[config.mk]
export PLATFORM = ihp-sg13g2
export DESIGN_NAME = rr_arbiter_n
export DESIGN_NICKNAME = d
export VERILOG_FILES = /design/src/rtl/rr_arbiter_n.sv
export SDC_FILE = /design/constraint.sdc
export NUM_CORES = 1
export LEC_CHECK = 0
export ABC_AREA = 1
export ABC_CLOCK_PERIOD_IN_PS = 1310
export BUFFER_PORTS_ARGS = -buffer_cell sg13g2_buf_2
export CAP_MARGIN = 10
export CORE_MARGIN = 20
export CORE_UTILIZATION = 36
export CTS_CLUSTER_DIAMETER = 100
export DETAILED_ROUTE_END_ITERATION = 12
export SLEW_MARGIN = 20
export SYNTH_ARGS = -nofsm -noshare
export SYNTH_HDL_FRONTEND = slang
export SYNTH_SLANG_ARGS = --single-unit
[constraint.sdc]
create_clock -name clk -period 1.31 [get_ports clk]
set_input_delay 0.0655 -clock clk [delete_from_list [all_inputs] [get_ports clk]]
set_output_delay 0.0655 -clock clk [all_outputs]
set_load 0.02 [all_outputs]
[src/rtl/rr_arbiter_n.sv]
// rr_arbiter_n: N-requester round-robin arbiter with a bounded time slice.
//
// The current owner keeps the grant for as long as it requests. Once it has
// held the grant for QUANTUM consecutive cycles, it must hand over at the next
// edge where another requester is pending. The next owner is always the first
// requester after the previous owner in circular order, so every requester is
// served in turn.
//
// Ports:
//   clk          in   rising-edge clock
//   reset        in   synchronous, active-high; drops any grant on that edge
//   req          in   [N_REQ-1:0] level-sensitive request per requester
//   grant        out  [N_REQ-1:0] registered one-hot grant, all-zero when idle
//   grant_valid  out  |grant
//   grant_id     out  [IDW-1:0] index of the current owner, 0 when idle
//   switch_p     out  one-cycle pulse in the first cycle of every new grant
//
// Handshake: req[i] is sampled on every rising edge. grant[i] high in a cycle
// means requester i owns the resource for that cycle. grant[i] can only be
// high if req[i] was high at the previous edge. After req[i] falls, grant[i]
// stays high for exactly one more cycle.

module rr_arbiter_n #(
    parameter int N_REQ   = 4,
    parameter int QUANTUM = 8,
    localparam int IDW    = $clog2(N_REQ)
) (
    input  logic             clk,
    input  logic             reset,
    input  logic [N_REQ-1:0] req,
    output logic [N_REQ-1:0] grant,
    output logic             grant_valid,
    output logic [IDW-1:0]   grant_id,
    output logic             switch_p
);

    localparam int CW = $clog2(QUANTUM + 1);

    typedef enum logic {
        ST_IDLE  = 1'b0,
        ST_OWNED = 1'b1
    } state_t;

    state_t           state_q;
    logic [N_REQ-1:0] grant_q;
    logic [IDW-1:0]   last_q;
    logic [CW-1:0]    cnt_q;
    logic             switch_q;

    logic [IDW-1:0]   owner;
    logic             any_req;
    logic             others_req;

    // Return the first requester found when scanning p+1, p+2, ... in
    // circular order. The scan ends at p itself.
    function automatic logic [IDW-1:0] pick(input logic [N_REQ-1:0] r,
                                            input logic [IDW-1:0]   p);
        logic [IDW-1:0] res;
        logic           found;
        int             idx;
        res   = p;
        found = 1'b0;
        for (int k = 1; k <= N_REQ; k++) begin
            idx = (int'(p) + k) % N_REQ;
            if (!found && r[idx]) begin
                found = 1'b1;
                res   = IDW'(idx);
            end
        end
        return res;
    endfunction

    function automatic logic [N_REQ-1:0] onehot(input logic [IDW-1:0] i);
        logic [N_REQ-1:0] v;
        v = '0;
        v[i] = 1'b1;
        return v;
    endfunction

    // Decode the owner index from the one-hot grant. The result is 0 when idle.
    always_comb begin
        owner = '0;
        for (int i = 0; i < N_REQ; i++) begin
            if (grant_q[i]) begin
                owner = IDW'(i);
            end
        end
    end

    assign any_req    = |req;
    assign others_req = |(req & ~grant_q);

    always_ff @(posedge clk) begin
        if (reset) begin
            state_q  <= ST_IDLE;
            grant_q  <= '0;
            last_q   <= IDW'(N_REQ - 1);
            cnt_q    <= '0;
            switch_q <= 1'b0;
        end else begin
            switch_q <= 1'b0;
            case (state_q)
                ST_IDLE: begin
                    if (any_req) begin
                        grant_q  <= onehot(pick(req, last_q));
                        cnt_q    <= CW'(QUANTUM - 1);
                        switch_q <= 1'b1;
                        state_q  <= ST_OWNED;
                    end
                end
                ST_OWNED: begin
                    if (!req[owner]) begin
                        // The owner has released. Hand over to the next
                        // requester in the same cycle, with no idle bubble.
                        last_q <= owner;
                        if (any_req) begin
                            grant_q  <= onehot(pick(req, owner));
                            cnt_q    <= CW'(QUANTUM - 1);
                            switch_q <= 1'b1;
                        end else begin
                            grant_q <= '0;
                            cnt_q   <= '0;
                            state_q <= ST_IDLE;
                        end
                    end else if (cnt_q != '0) begin
                        cnt_q <= cnt_q - 1'b1;
                    end else if (others_req) begin
                        // The quantum has expired and a competitor is waiting.
                        grant_q  <= onehot(pick(req, owner));
                        cnt_q    <= CW'(QUANTUM - 1);
                        last_q   <= owner;
                        switch_q <= 1'b1;
                    end
                    // If no competitor is waiting, cnt_q stays at 0. A
                    // competitor that appears later then preempts on its
                    // first sampled edge.
                end
                default: begin
                    state_q <= ST_IDLE;
                    grant_q <= '0;
                end
            endcase
        end
    end

    assign grant       = grant_q;
    assign grant_valid = |grant_q;
    assign grant_id    = owner;
    assign switch_p    = switch_q;

endmodule
Yosys cells after proc, flatten, opt, wreduce, memory -nomap -nowiden
Cells that the tools add are included.
W data, S select, Z words.

storage, ports and cells
  bits in registers = 12
  logic and storage cells = 206
  input port bits = 6

operators by class
  bitwise logic cells = 11
  $lt $le $gt $ge = 15
  equal/unequal tests = 6
  add/sub/neg operators = 9
  reductions and logical operators = 36
  multiplexer cells = 124

operator list
  cell                   count
  $mux W1                70
  $mux W2                28
  $mux W4                9
  $lt A3 B4 Y1 const B   8
  $bmux W1 S2            9
  $pmux W4 S2            2
  $reduce_or A2 Y1       8
  $logic_and A1 B1 Y1    12
  $lt A2 B3 Y1 const B   4
  $reduce_or A4 Y1       3
  $logic_not A1 Y1       9
  $add A2 B1 Y2 const B  4
  $add A2 B2 Y2 const B  4
  $and A1 B1 Y1 const A  8
  $demux W1 S2           3
  $ge A2 B1 Y1 const B   3
  $ne A2 B2 Y1 const B   3
  $ne A3 B3 Y1 const B   2
  $reduce_and A3 Y1      2
  $and A4 B4 Y4          1
  $ne A4 B3 Y1 const B   1
  $not A4 Y4             1
  $pmux W1 S2            2
  $reduce_bool A4 Y1     1
  other kinds (4)        4

Depth between registers and ports, before layout
Gate-level depths: netlist of the first run.

  depth in word-level cells = 47
  depth in mapped cells = 13

Worst setup path after synthesis of the first run
Ideal clock, no wire load.

  kind = register to register
  from = reg grant_q[2] (netlist: grant[2])
  to = reg cnt_q[2]
  path buffers = 0
  slack = 0.098 ns
  clock period less this slack = 1.212 ns
  arrival = 1.087 ns
  data required time = 1.185 ns
  stages on the path, launching flop included = 12
  library setup time = 0.125 ns
  cell sequence = dfrbpq_1 -> inv_4 -> nand2_2 -> nand2_2 -> nand2_2 -> nand2_1 -> nand2_2 -> nand2_2 -> o21ai_1 -> nand2_2 -> o21ai_1 -> a21oi_1

between the ends
  word-level cells in the longest chain between the ends = 6
  elaborated cells between the ends (all ways) = 11
  classes of those cells = 1 x eq/ne; 6 x mux; 2 x bitwise; 2 x reduce/logical

ends and longest elaborated chain
  what                                                               line  source
  start, declared                                                    45    logic [N_REQ-1:0] grant_q;
  start signal, assigned                                             105   grant_q <= onehot(pick(req, last_q));
  start signal, assigned                                             117   grant_q <= onehot(pick(req, owner));
  start signal, assigned                                             129   grant_q <= onehot(pick(req, owner));
  $mux W2 (*) (2 in series)                                          84    if (grant_q[i]) begin
  via grant_id[0]                                                    33    output logic [IDW-1:0] grant_id,
  $bmux W1 S2 (*)                                                    112   if (!req[owner]) begin
  $mux W1 (not written as such) (*)                                  112
  $ne A4 B3 Y1 (no source line) or $mux W4 (tied branches)           -
  $reduce_and A2 Y1 (no source line) or $pmux W4 S2 (tied branches)  -
  end signal, assigned                                               106   cnt_q <= CW'(QUANTUM - 1);
  end signal, assigned                                               118   cnt_q <= CW'(QUANTUM - 1);
  end signal, assigned                                               126   cnt_q <= cnt_q - 1'b1;
  end, declared                                                      47    logic [CW-1:0] cnt_q;

The timed path passes the listed nets; every way through them passes the cells marked *. The select of a mux whose other input is x is not followed.
A chain may end at the register's enable or synchronous reset.

Worst setup path after layout of the first run
  from = reg grant_q[1] (netlist: grant[1])
  to = reg grant_q[2] (netlist: grant[2])

between the ends
  word-level cells in the longest chain between the ends = 45
  elaborated cells between the ends (all ways) = 102
  classes of those cells = 4 x add/sub; 4 x order compare; 2 x eq/ne; 74 x mux; 2 x bitwise; 16 x reduce/logical

ends and longest elaborated chain
  what                                                                line  source
  $mux W1                                                             84
  $mux W2 (2 in series)                                               84
  $add A2 B1 Y2                                                       64    idx = (int'(p) + k) % N_REQ;
  $bmux W1 S2                                                         65    if (!found && r[idx]) begin
  $mux W1 (not written as such) (2 in series)                         65
  $mux W1                                                             65
  $mux W1                                                             127   end else if (others_req) begin
  $mux W1                                                             125   end else if (cnt_q != '0) begin
  [27 not listed]                                                     -
  $lt A2 B3 Y1 (not written as such) or $ge A2 B1 Y1 (tied branches)  76    v[i] = 1'b1;
  $logic_and A1 B1 Y1 (not written as such)                           76
  $mux W1 (not written as such)                                       76
  $demux W1 S2                                                        76
  $mux W4                                                             127
  $mux W4                                                             125
  $mux W4                                                             112
  $pmux W4 S2                                                         102   case (state_q)

Parallel ways exist; a longest one is shown, timed or not. The select of a mux whose other input is x is not followed.

==> impl_metrics.env, run 1 <==
export IMPL_status="finished clean"
export IMPL_drive_gt1_frac=0.2227
export IMPL_core_area_sq_um=5030
export IMPL_worstHoldPathType="input pin to flip-flop"
export IMPL_synthSimpleGateAreaFrac=0.4950
export IMPL_clkLatencyLatePin_ps=180
export IMPL_rsz0062_at_grt="yes"
export IMPL_synthCells=179
export IMPL_cts_sinks=12
export IMPL_synth_cell_types=22
export IMPL_wl_metal2_mm=2.015
export IMPL_routed_wl_mm=4.118
export IMPL_hold_viol_final=0
export IMPL_placed_cell_area_sq_um=2275
export IMPL_fmax_mhz=797.1
export IMPL_worst_pin_slew_ps=164.8
export IMPL_setup_worst_path_start_class="flip-flop"
export IMPL_path_clk_slew_ps=50
export IMPL_nets=237
export IMPL_fin_area_sq_um=2428
export IMPL_critPathMaxStageDelay_ps=230
export IMPL_worstPathMaxFanout=4
export IMPL_synth_seq_cells=12
export IMPL_first_iter_violations=43
export IMPL_die_area_sq_um=13050
export IMPL_cts_made_buffers=3
export IMPL_dp_hpwl_mm=3.172
export IMPL_ant_nets=0
export IMPL_instances_no_fill=229
export IMPL_worst_clock_skew_ps=5.612
export IMPL_drv_fanout=0
export IMPL_initial_utilization=0.3943
export IMPL_period_minus_slack_ps=1255
export IMPL_antenna_found_initial=0
export IMPL_dr_wl_metal4_microns=169
export IMPL_required_ps=1360
export IMPL_grt_max_degree=8
export IMPL_slowest_stage="dfrbpq_1"
export IMPL_io_buffers=13
export IMPL_timing_hold_ws_ps=71.58
export IMPL_n_tap_cell=0
export IMPL_metal3_length_mm=1.932
export IMPL_cts_tree="built"
export IMPL_finalCritPeriodShare=0.9577
export IMPL_drv_cap=0
export IMPL_avgRoutedWirePerCell_microns=17.98
export IMPL_route_detailed_drc=0
export IMPL_synthMuxAreaShare=0
export IMPL_grt_pass1_wl_mm=6.674
export IMPL_worstPathCellList="inv_2 > nor2_1 > nor3_2 > nor2_2 > nand2_2 > buf_1 > nor2b_1 > nand2_1 > nand2_1 > nand2_2 > nor2b_2 > nor2b_1 > nor2_1"
export IMPL_synth_comb_area_leader="simple AND/OR/NAND/NOR gates"
export IMPL_areaGrowthSynthToFinish_pct=22.42
export IMPL_dr_max_layer_used="Metal4"
export IMPL_slew_headroom=0.9343
export IMPL_clockBufferDepth=2
export IMPL_worstSetupPathType="flip-flop to flip-flop"
export IMPL_vias=1231
export IMPL_die_h_microns=114.2
export IMPL_synthXorXnorAreaFrac=0.01464
export IMPL_rows=18
export IMPL_grt_pass1_vias=1249
export IMPL_setup_viol=0
export IMPL_arrival_ps=1300
export IMPL_finalSetupTns_ps=0
export IMPL_final_max_slew_viol_count=0
export IMPL_dp_cells=216
export IMPL_h_tree_depth=1
export IMPL_io_pins=14
export IMPL_yosysSeqAreaShare=0.2964
export IMPL_grt_total_usage=0.04578
export IMPL_antenna_cells=0
export IMPL_hold_buffers=0
export IMPL_die_w_microns=114.2
export IMPL_grt_overflow=0
export IMPL_postSynthAreaPerCell_sq_um=11.08
export IMPL_final_cell_mix="nand2_1, buf_1, nor2_1"
export IMPL_end_kind="flip-flop"
export IMPL_vias_per_cell=5.376
export IMPL_place_congestion=0.4821
export IMPL_layout_commonest_cell="nand2_1"
export IMPL_synth_compound_area_frac=0.1226
export IMPL_netlist_area_sq_um=1983
export IMPL_cts_root_buf="buf_4"
export IMPL_yosys_warnings=1
export IMPL_drtPass1Iterations=4
-- routing by layer --
| layer | up-vias | GRT usage |
|---|---|---|
| Metal5 | - | 0 |
| Metal4 | 0 | 0 |
| Metal1 | 669 | - |
| Metal3 | 22 | 0.07694 |
| Metal2 | 540 | 0.1100 |
-- cells in the mapped netlist --
library cell  instances  share of area
inv_1                18          0.049
nor3_1                1         0.0046
xnor2_1               1         0.0073
nor2_2                4          0.022
inv_2                 2         0.0073
nor2b_1              12          0.055
nand2b_1              2         0.0091
dfrbpq_1             12           0.30
a21o_1                1         0.0064
tiehi                 1         0.0037
nor4_1                1         0.0055
o21ai_1              13          0.059
inv_4                 2          0.011
xor2_1                1         0.0073
nand2_1              40           0.15
a21oi_1              10          0.046
nor2_1               22          0.081
nand2_2              15          0.082
nand4_1               1         0.0055
nand3_1              17          0.078
a22oi_1               2          0.011
nor2b_2               1         0.0064
-- flip-flops by register name, indices dropped and copies added (netlist names) --
register / cells
grant: 4
last_q: 2
cnt_q: 4
switch_p: 1
state_q: 1
-- final cells by class --
type | instances | area [sq um]
inverters | 22 | 136.1
tie cells | 12 | 87.09
clock buffers | 3 | 43.55
fillers | 342 | 2602
repair buffers | 36 | 286.7
flip-flops and latches | 12 | 593.3
multi-input cells | 144 | 1281
-- through the flow --
step | setup slack (ps) | util
2_1_floorplan | 98.47 | -
3_3_place_gp | 38.72 | 0.4524
3_5_place_dp | 33.86 | 0.4524
4_1_cts | 9.535 | 0.4610
5_1_grt | -116.7 | 0.4827
6_report | 55.44 | 0.4827
-- critical path, delay by kind of cell (launching register included) --
| family | cells | cell delay (ps) |
|---|---|---|
| flops | 1 | 230 |
| buf+inv | 2 | 150 |
| simple gates | 11 | 750 |
-- path summary, 6_finish.rpt --
kind | from | to | slack, ps | cells after the start
setup / recovery | grant[1] | grant[2] | 60 | 13
hold / removal | reset | state_q | 70 | 2
setup reg to reg | grant[1] | grant[2] | 60 | 13
hold reg to reg | cnt_q[3] | cnt_q[3] | 290 | 2
-- kinds of logic after synthesis --
logic type,after synthesis
AOI/OAI and AO/OA,26
xor gates and xnor gates,2
buffers and inverters,22
DFF,12
other,1
and+or+nand+nor,116
-- timing repair --
item | 4_1_cts | 5_1_grt
resized for setup | 0 | 11
setup buffers | 0 | 10
endpoints found under the setup margin | 0 | 8
Power of run 1 is not shown: default switching activity piles up to over one toggle a cycle in this logic, so the estimate is an artifact.
==> inputs of run 2 (changes only) <==
--- a/config.mk
+++ b/config.mk
@@ -13,7 +13,7 @@
 export CORE_UTILIZATION = 36
 export CTS_CLUSTER_DIAMETER = 100
 export DETAILED_ROUTE_END_ITERATION = 12
-export SLEW_MARGIN = 20
+export SLEW_MARGIN = 5
 export SYNTH_ARGS = -nofsm -noshare
 export SYNTH_HDL_FRONTEND = slang
 export SYNTH_SLANG_ARGS = --single-unit
==> constraint.sdc (replaced) <==
create_clock -name clk -period 1.31 [get_ports clk]
set_input_delay 0.131 -clock clk [delete_from_list [all_inputs] [get_ports clk]]
set_output_delay 0.131 -clock clk [all_outputs]
set_load 0.02 [all_outputs]
==> run 2 against run 1 <==
  * Largest cell class unchanged
  * Critical path depth decreased by 1
  * Non-clock buffer count increased by 1
  * Setup slack got worse by 4.2 ps
==> impl_metrics.env, run 2 (synthesized netlist as in run 1, its figures left out) <==
export IMPL_status="finished clean"
export IMPL_dr_wl_metal4_microns=23
export IMPL_antenna_found_initial=0
export IMPL_finalCritPeriodShare=0.9609
export IMPL_setup_viol=0
export IMPL_vias_per_cell=5.235
export IMPL_worst_pin_slew_ps=195.9
export IMPL_grt_pass1_vias=1255
export IMPL_drtPass1Iterations=4
export IMPL_areaGrowthSynthToFinish_pct=25.07
export IMPL_n_tap_cell=0
export IMPL_cts_root_buf="buf_4"
export IMPL_ant_nets=0
export IMPL_arrival_ps=1320
export IMPL_cts_sinks=12
export IMPL_drv_fanout=0
export IMPL_fmax_mhz=794.4
export IMPL_die_area_sq_um=13050
export IMPL_place_congestion=0.4819
export IMPL_drv_cap=0
export IMPL_grt_overflow=0
export IMPL_dp_hpwl_mm=3.150
export IMPL_cts_made_buffers=3
export IMPL_critPathMaxStageDelay_ps=220
export IMPL_die_h_microns=114.2
export IMPL_vias=1204
export IMPL_nets=238
export IMPL_clkLatencyLatePin_ps=170
export IMPL_first_iter_violations=28
export IMPL_hold_viol_final=0
export IMPL_worstPathMaxFanout=5
export IMPL_slew_headroom=0.9219
export IMPL_clockBufferDepth=2
export IMPL_initial_utilization=0.3943
export IMPL_rows=18
export IMPL_worst_path_most_repeated_cell="nand2_2"
export IMPL_grt_max_degree=8
export IMPL_metal3_length_mm=1.887
export IMPL_route_detailed_drc=0
export IMPL_io_buffers=13
export IMPL_core_area_sq_um=5030
export IMPL_worst_clock_skew_ps=0.3304
export IMPL_h_tree_depth=1
export IMPL_slowest_stage="dfrbpq_2"
export IMPL_drive_gt1_frac=0.2652
export IMPL_cts_tree="built"
export IMPL_worst_path_buf_inv=1
export IMPL_path_clk_slew_ps=50
export IMPL_period_minus_slack_ps=1259
export IMPL_rsz0062_at_grt="yes"
export IMPL_cpLargestDelayFamily="simple AND/OR/NAND/NOR gates"
export IMPL_final_max_slew_viol_count=0
export IMPL_worstSetupPathType="flip-flop to flip-flop"
export IMPL_io_pins=14
export IMPL_wl_metal2_mm=2.043
export IMPL_fin_util=0.4931
export IMPL_grt_pass1_wl_mm=6.530
export IMPL_setup_worst_path_start_class="flip-flop"
export IMPL_hold_buffers=0
export IMPL_end_kind="flip-flop"
export IMPL_avgRoutedWirePerCell_microns=17.19
export IMPL_required_ps=1370
export IMPL_antenna_cells=0
export IMPL_fin_area_sq_um=2480
export IMPL_die_w_microns=114.2
export IMPL_timing_hold_ws_ps=140.3
export IMPL_routed_wl_mm=3.954
export IMPL_placed_cell_area_sq_um=2261
export IMPL_worstHoldPathType="input pin to flip-flop"
export IMPL_grt_total_usage=0.04383
export IMPL_layout_commonest_cell="nand2_1"
export IMPL_final_cell_mix="nand2_1, buf_1, nand2_2"
export IMPL_worstPathCellList="inv_4 > nand2_2 > nand2_2 > nand2_2 > nand3_1 > nand3_1 > nand2_2 > nand2_1 > nand3_1 > nor2_1 > nor2b_1 > nor2b_1"
-- run 2: cell types whose count changed in the layout (fill, tap and decap cells not counted), moves of 2 or more --
cell and delta:
nand2_1 -4, nand2_2 +4, nor2_2 +2, nor2_1 -2
-- run 2: stage by stage --
step / std cells / TNS [ps] / setup slack [ps]
CTS: 217 / 0 / 14.55
global route: 230 / -267.4 / -82.60
floorplan: 190 / 0 / 98.47
finish: 230 / 0 / 51.20
detailed placement: 214 / 0 / 33.67
global placement: 214 / 0 / 26.91
-- run 2: cell type report --
cell class                      instances  area, sq um
Clock buffer                            3        43.55
Fill cell                             350         2549
Inverter                               22        137.9
Multi-Input combinational cell        144         1306
Sequential cell                        12        595.1
Tie cell                               12        87.09
Timing Repair Buffer                   37        310.3
-- run 2: metal layers --
metal | vias to the layer above | global-route usage | share of wire
Metal5 | - | 0 | 0
Metal1 | 672 | - | -
Metal4 | 0 | 0 | 0.0058
Metal3 | 9 | 0.07553 | 0.48
Metal2 | 523 | 0.1029 | 0.52
-- run 2: path summary, 6_finish.rpt --
path,start,end,slack [ps],cells after the start
max,grant[2],grant[0],50,12
min,reset,state_q,140,2
max reg2reg,grant[2],grant[0],50,12
min reg2reg,cnt_q[3],cnt_q[3],280,2
-- run 2: timing repair --
item / 4_1_cts / 5_1_grt
setup buffers: 0 / 13
endpoints found under the setup margin: 0 / 10
resized for setup: 0 / 19
hold endpoints to repair: 0 / 0
-- run 2: worst reg2reg max path: cells and delay by family, from the launching register on --
| kind | cells | stage delay [ps] |
|---|---|---|
| flip-flops | 1 | 220 |
| AND/OR/NAND/NOR | 11 | 890 |
| buffers and inverters | 1 | 40 |
Power of run 2 is left out for the same reason.
==> inputs of run 3 (changes only) <==
--- a/config.mk
+++ b/config.mk
@@ -10,7 +10,7 @@
 export BUFFER_PORTS_ARGS = -buffer_cell sg13g2_buf_2
 export CAP_MARGIN = 10
 export CORE_MARGIN = 20
-export CORE_UTILIZATION = 36
+export CORE_UTILIZATION = 35
 export CTS_CLUSTER_DIAMETER = 100
 export DETAILED_ROUTE_END_ITERATION = 12
 export SLEW_MARGIN = 5
==> run 3 against run 2 <==
  * Setup slack better by 20 ps
  * Count of clock-buffer cells in the layout stayed put
  * Hold slack improved by 7.3 ps
  * Design area decreased by 1.3%
  * Clock skew up 0.83 ps
  * Via count rose by 1.7%
  * Cell count decreased by 0.87%
  * Highest routed layer unchanged
==> impl_metrics.env, run 3 (synthesized netlist as in run 1, its figures left out) <==
export IMPL_r2r_start="grant[2]"
export IMPL_fill_cells=352
export IMPL_worstSetupPathType="flip-flop to flip-flop"
export IMPL_wl_metal2_mm=2.065
export IMPL_cts_root_buf="buf_4"
export IMPL_antenna_found_initial=0
export IMPL_first_iter_violations=25
export IMPL_vias=1225
export IMPL_cts_sinks=12
export IMPL_n_tap_cell=0
export IMPL_rrSetupSlack_ps=70
export IMPL_end_kind="flip-flop"
export IMPL_drive_gt1_frac=0.2588
export IMPL_rows=19
export IMPL_ant_nets=0
export IMPL_grt_pass1_vias=1203
export IMPL_vias_per_cell=5.373
export IMPL_grt_total_usage=0.04096
export IMPL_critPathMaxStageDelay_ps=220
export IMPL_final_cell_mix="nand2_1, buf_1, nand2_2"
export IMPL_hold_start="reset"
export IMPL_worst_clock_skew_ps=1.157
export IMPL_grt_overflow=0
export IMPL_worstPathCellList="inv_4 > nand2_2 > nand2_2 > nand2_2 > nand2_2 > nand2_2 > nand3_1 > nand3_1 > nand3_1 > nor2b_1 > nor2b_1 > nor2_1"
export IMPL_clkLatencyLatePin_ps=170
export IMPL_crit_cells=12
export IMPL_period_minus_slack_ps=1239
export IMPL_instances_no_fill=228
export IMPL_routed_wl_mm=4.069
export IMPL_drtPass1Iterations=4
export IMPL_hold_viol_final=0
export IMPL_dp_hpwl_mm=3.220
export IMPL_finalCritPeriodShare=0.9455
export IMPL_route_detailed_drc=0
export IMPL_io_pins=14
export IMPL_nets=236
export IMPL_dp_cells=208
export IMPL_io_buffers=13
export IMPL_clockBufferDepth=2
export IMPL_path_clk_slew_ps=40
export IMPL_die_area_sq_um=13290
export IMPL_core_area_sq_um=5378
export IMPL_hold_depth=2
export IMPL_reg2reg_depth=12
export IMPL_metal3_length_mm=1.892
export IMPL_drv_fanout=0
export IMPL_antenna_cells=0
export IMPL_setup_worst_path_start_class="flip-flop"
export IMPL_setup_viol=0
export IMPL_worstPathMaxFanout=6
export IMPL_worst_path_buf_inv=1
export IMPL_worst_pin_slew_ps=275.2
export IMPL_dr_wl_metal4_microns=111
export IMPL_min_to="state_q"
export IMPL_avgRoutedWirePerCell_microns=17.85
export IMPL_cts_made_buffers=3
export IMPL_final_max_slew_viol_count=0
export IMPL_initial_utilization=0.3688
export IMPL_drv_cap=0
export IMPL_rsz0062_at_grt="yes"
export IMPL_die_w_microns=115.3
export IMPL_grt_max_degree=8
export IMPL_slew_headroom=0.8902
export IMPL_cpLargestDelayFamily="simple AND/OR/NAND/NOR gates"
export IMPL_layout_commonest_cell="nand2_1"
export IMPL_areaGrowthSynthToFinish_pct=23.42
export IMPL_fmax_mhz=807.3
export IMPL_worstHoldPathType="input pin to flip-flop"
export IMPL_slowest_stage="dfrbpq_2"
export IMPL_place_congestion=0.5087
export IMPL_arrival_ps=1290
export IMPL_cts_tree="built"
export IMPL_worst_path_most_repeated_cell="nand2_2"
export IMPL_status="finished clean"
export IMPL_h_tree_depth=1
export IMPL_die_h_microns=115.3
export IMPL_required_ps=1360
export IMPL_r2r_end="grant[3]"
export IMPL_grt_pass1_wl_mm=6.451
-- run 3: cell types whose count changed in the layout (fill, tap and decap cells not counted), moves of 2 or more --
cell | before | now
inv_2 | 4 | 2
nor2_2 | 9 | 12
nor2_1 | 17 | 14
nand2_1 | 36 | 34
nor2b_1 | 10 | 12
nand2_2 | 19 | 21
nor2b_2 | 3 | 1
-- run 3: layout make-up --
| cell class | count | area [sq um] | share of cell area |
|---|---|---|---|
| sequential | 12 | 595.1 | 0.2431 |
| multi-input combinational | 144 | 1305 | 0.5330 |
| inverter | 22 | 139.7 | 0.05708 |
| clock buffer | 3 | 43.55 | 0.01779 |
| timing repair buffer | 35 | 277.6 | 0.1134 |
| tie | 12 | 87.09 | 0.03558 |
-- run 3: worst max path at each step --
stage                to  slack (ps)  startpoint
2_1_floorplan  cnt_q[2]         100    grant[2]
3_5_place_dp   grant[3]           1   last_q[0]
6_report       grant[3]          70    grant[2]
3_3_place_gp   grant[3]           9    grant[2]
4_1_cts        grant[3]          20    grant[3]
5_1_grt        grant[3]         -30   last_q[0]
-- run 3: through the flow --
stage               cell area (sq um)  hold slack, ps  setup WS [ps]  utilization  setup TNS [ps]
floorplan                        2063           193.6          98.47            -               0
global placement                 2217           274.0          9.033       0.4123               0
detailed placement               2217           280.5          1.356       0.4123               0
CTS                              2264           145.6          18.11       0.4211               0
global route                     2448           148.4         -30.23       0.4551          -105.4
finish                           2448           147.6          71.36       0.4551               0
-- run 3: worst register-to-register path, delay by kind of cell, from the launching register on --
family | cells | stage delay, ps
and+or+nand+nor | 11 | 840
DFF | 1 | 220
buffers and inverters | 1 | 40
-- run 3: what timing repair did --
item / in CTS / in global routing
hold buffers: 0 / 0
pin swaps: 0 / 12
resized for setup: 2 / 18
setup buffers: 0 / 17
setup endpoints to repair: 2 / 10
hold endpoints to repair: 0 / 0
-- run 3: routing by layer --
| layer | GRT usage | part of all wire | vias to the layer above |
|---|---|---|---|
| Metal5 | 0 | 0 | - |
| Metal4 | 0 | 0.027 | 0 |
| Metal3 | 0.06929 | 0.46 | 26 |
| Metal2 | 0.09805 | 0.51 | 528 |
| Metal1 | - | - | 671 |
Power of run 3 is left out for the same reason.
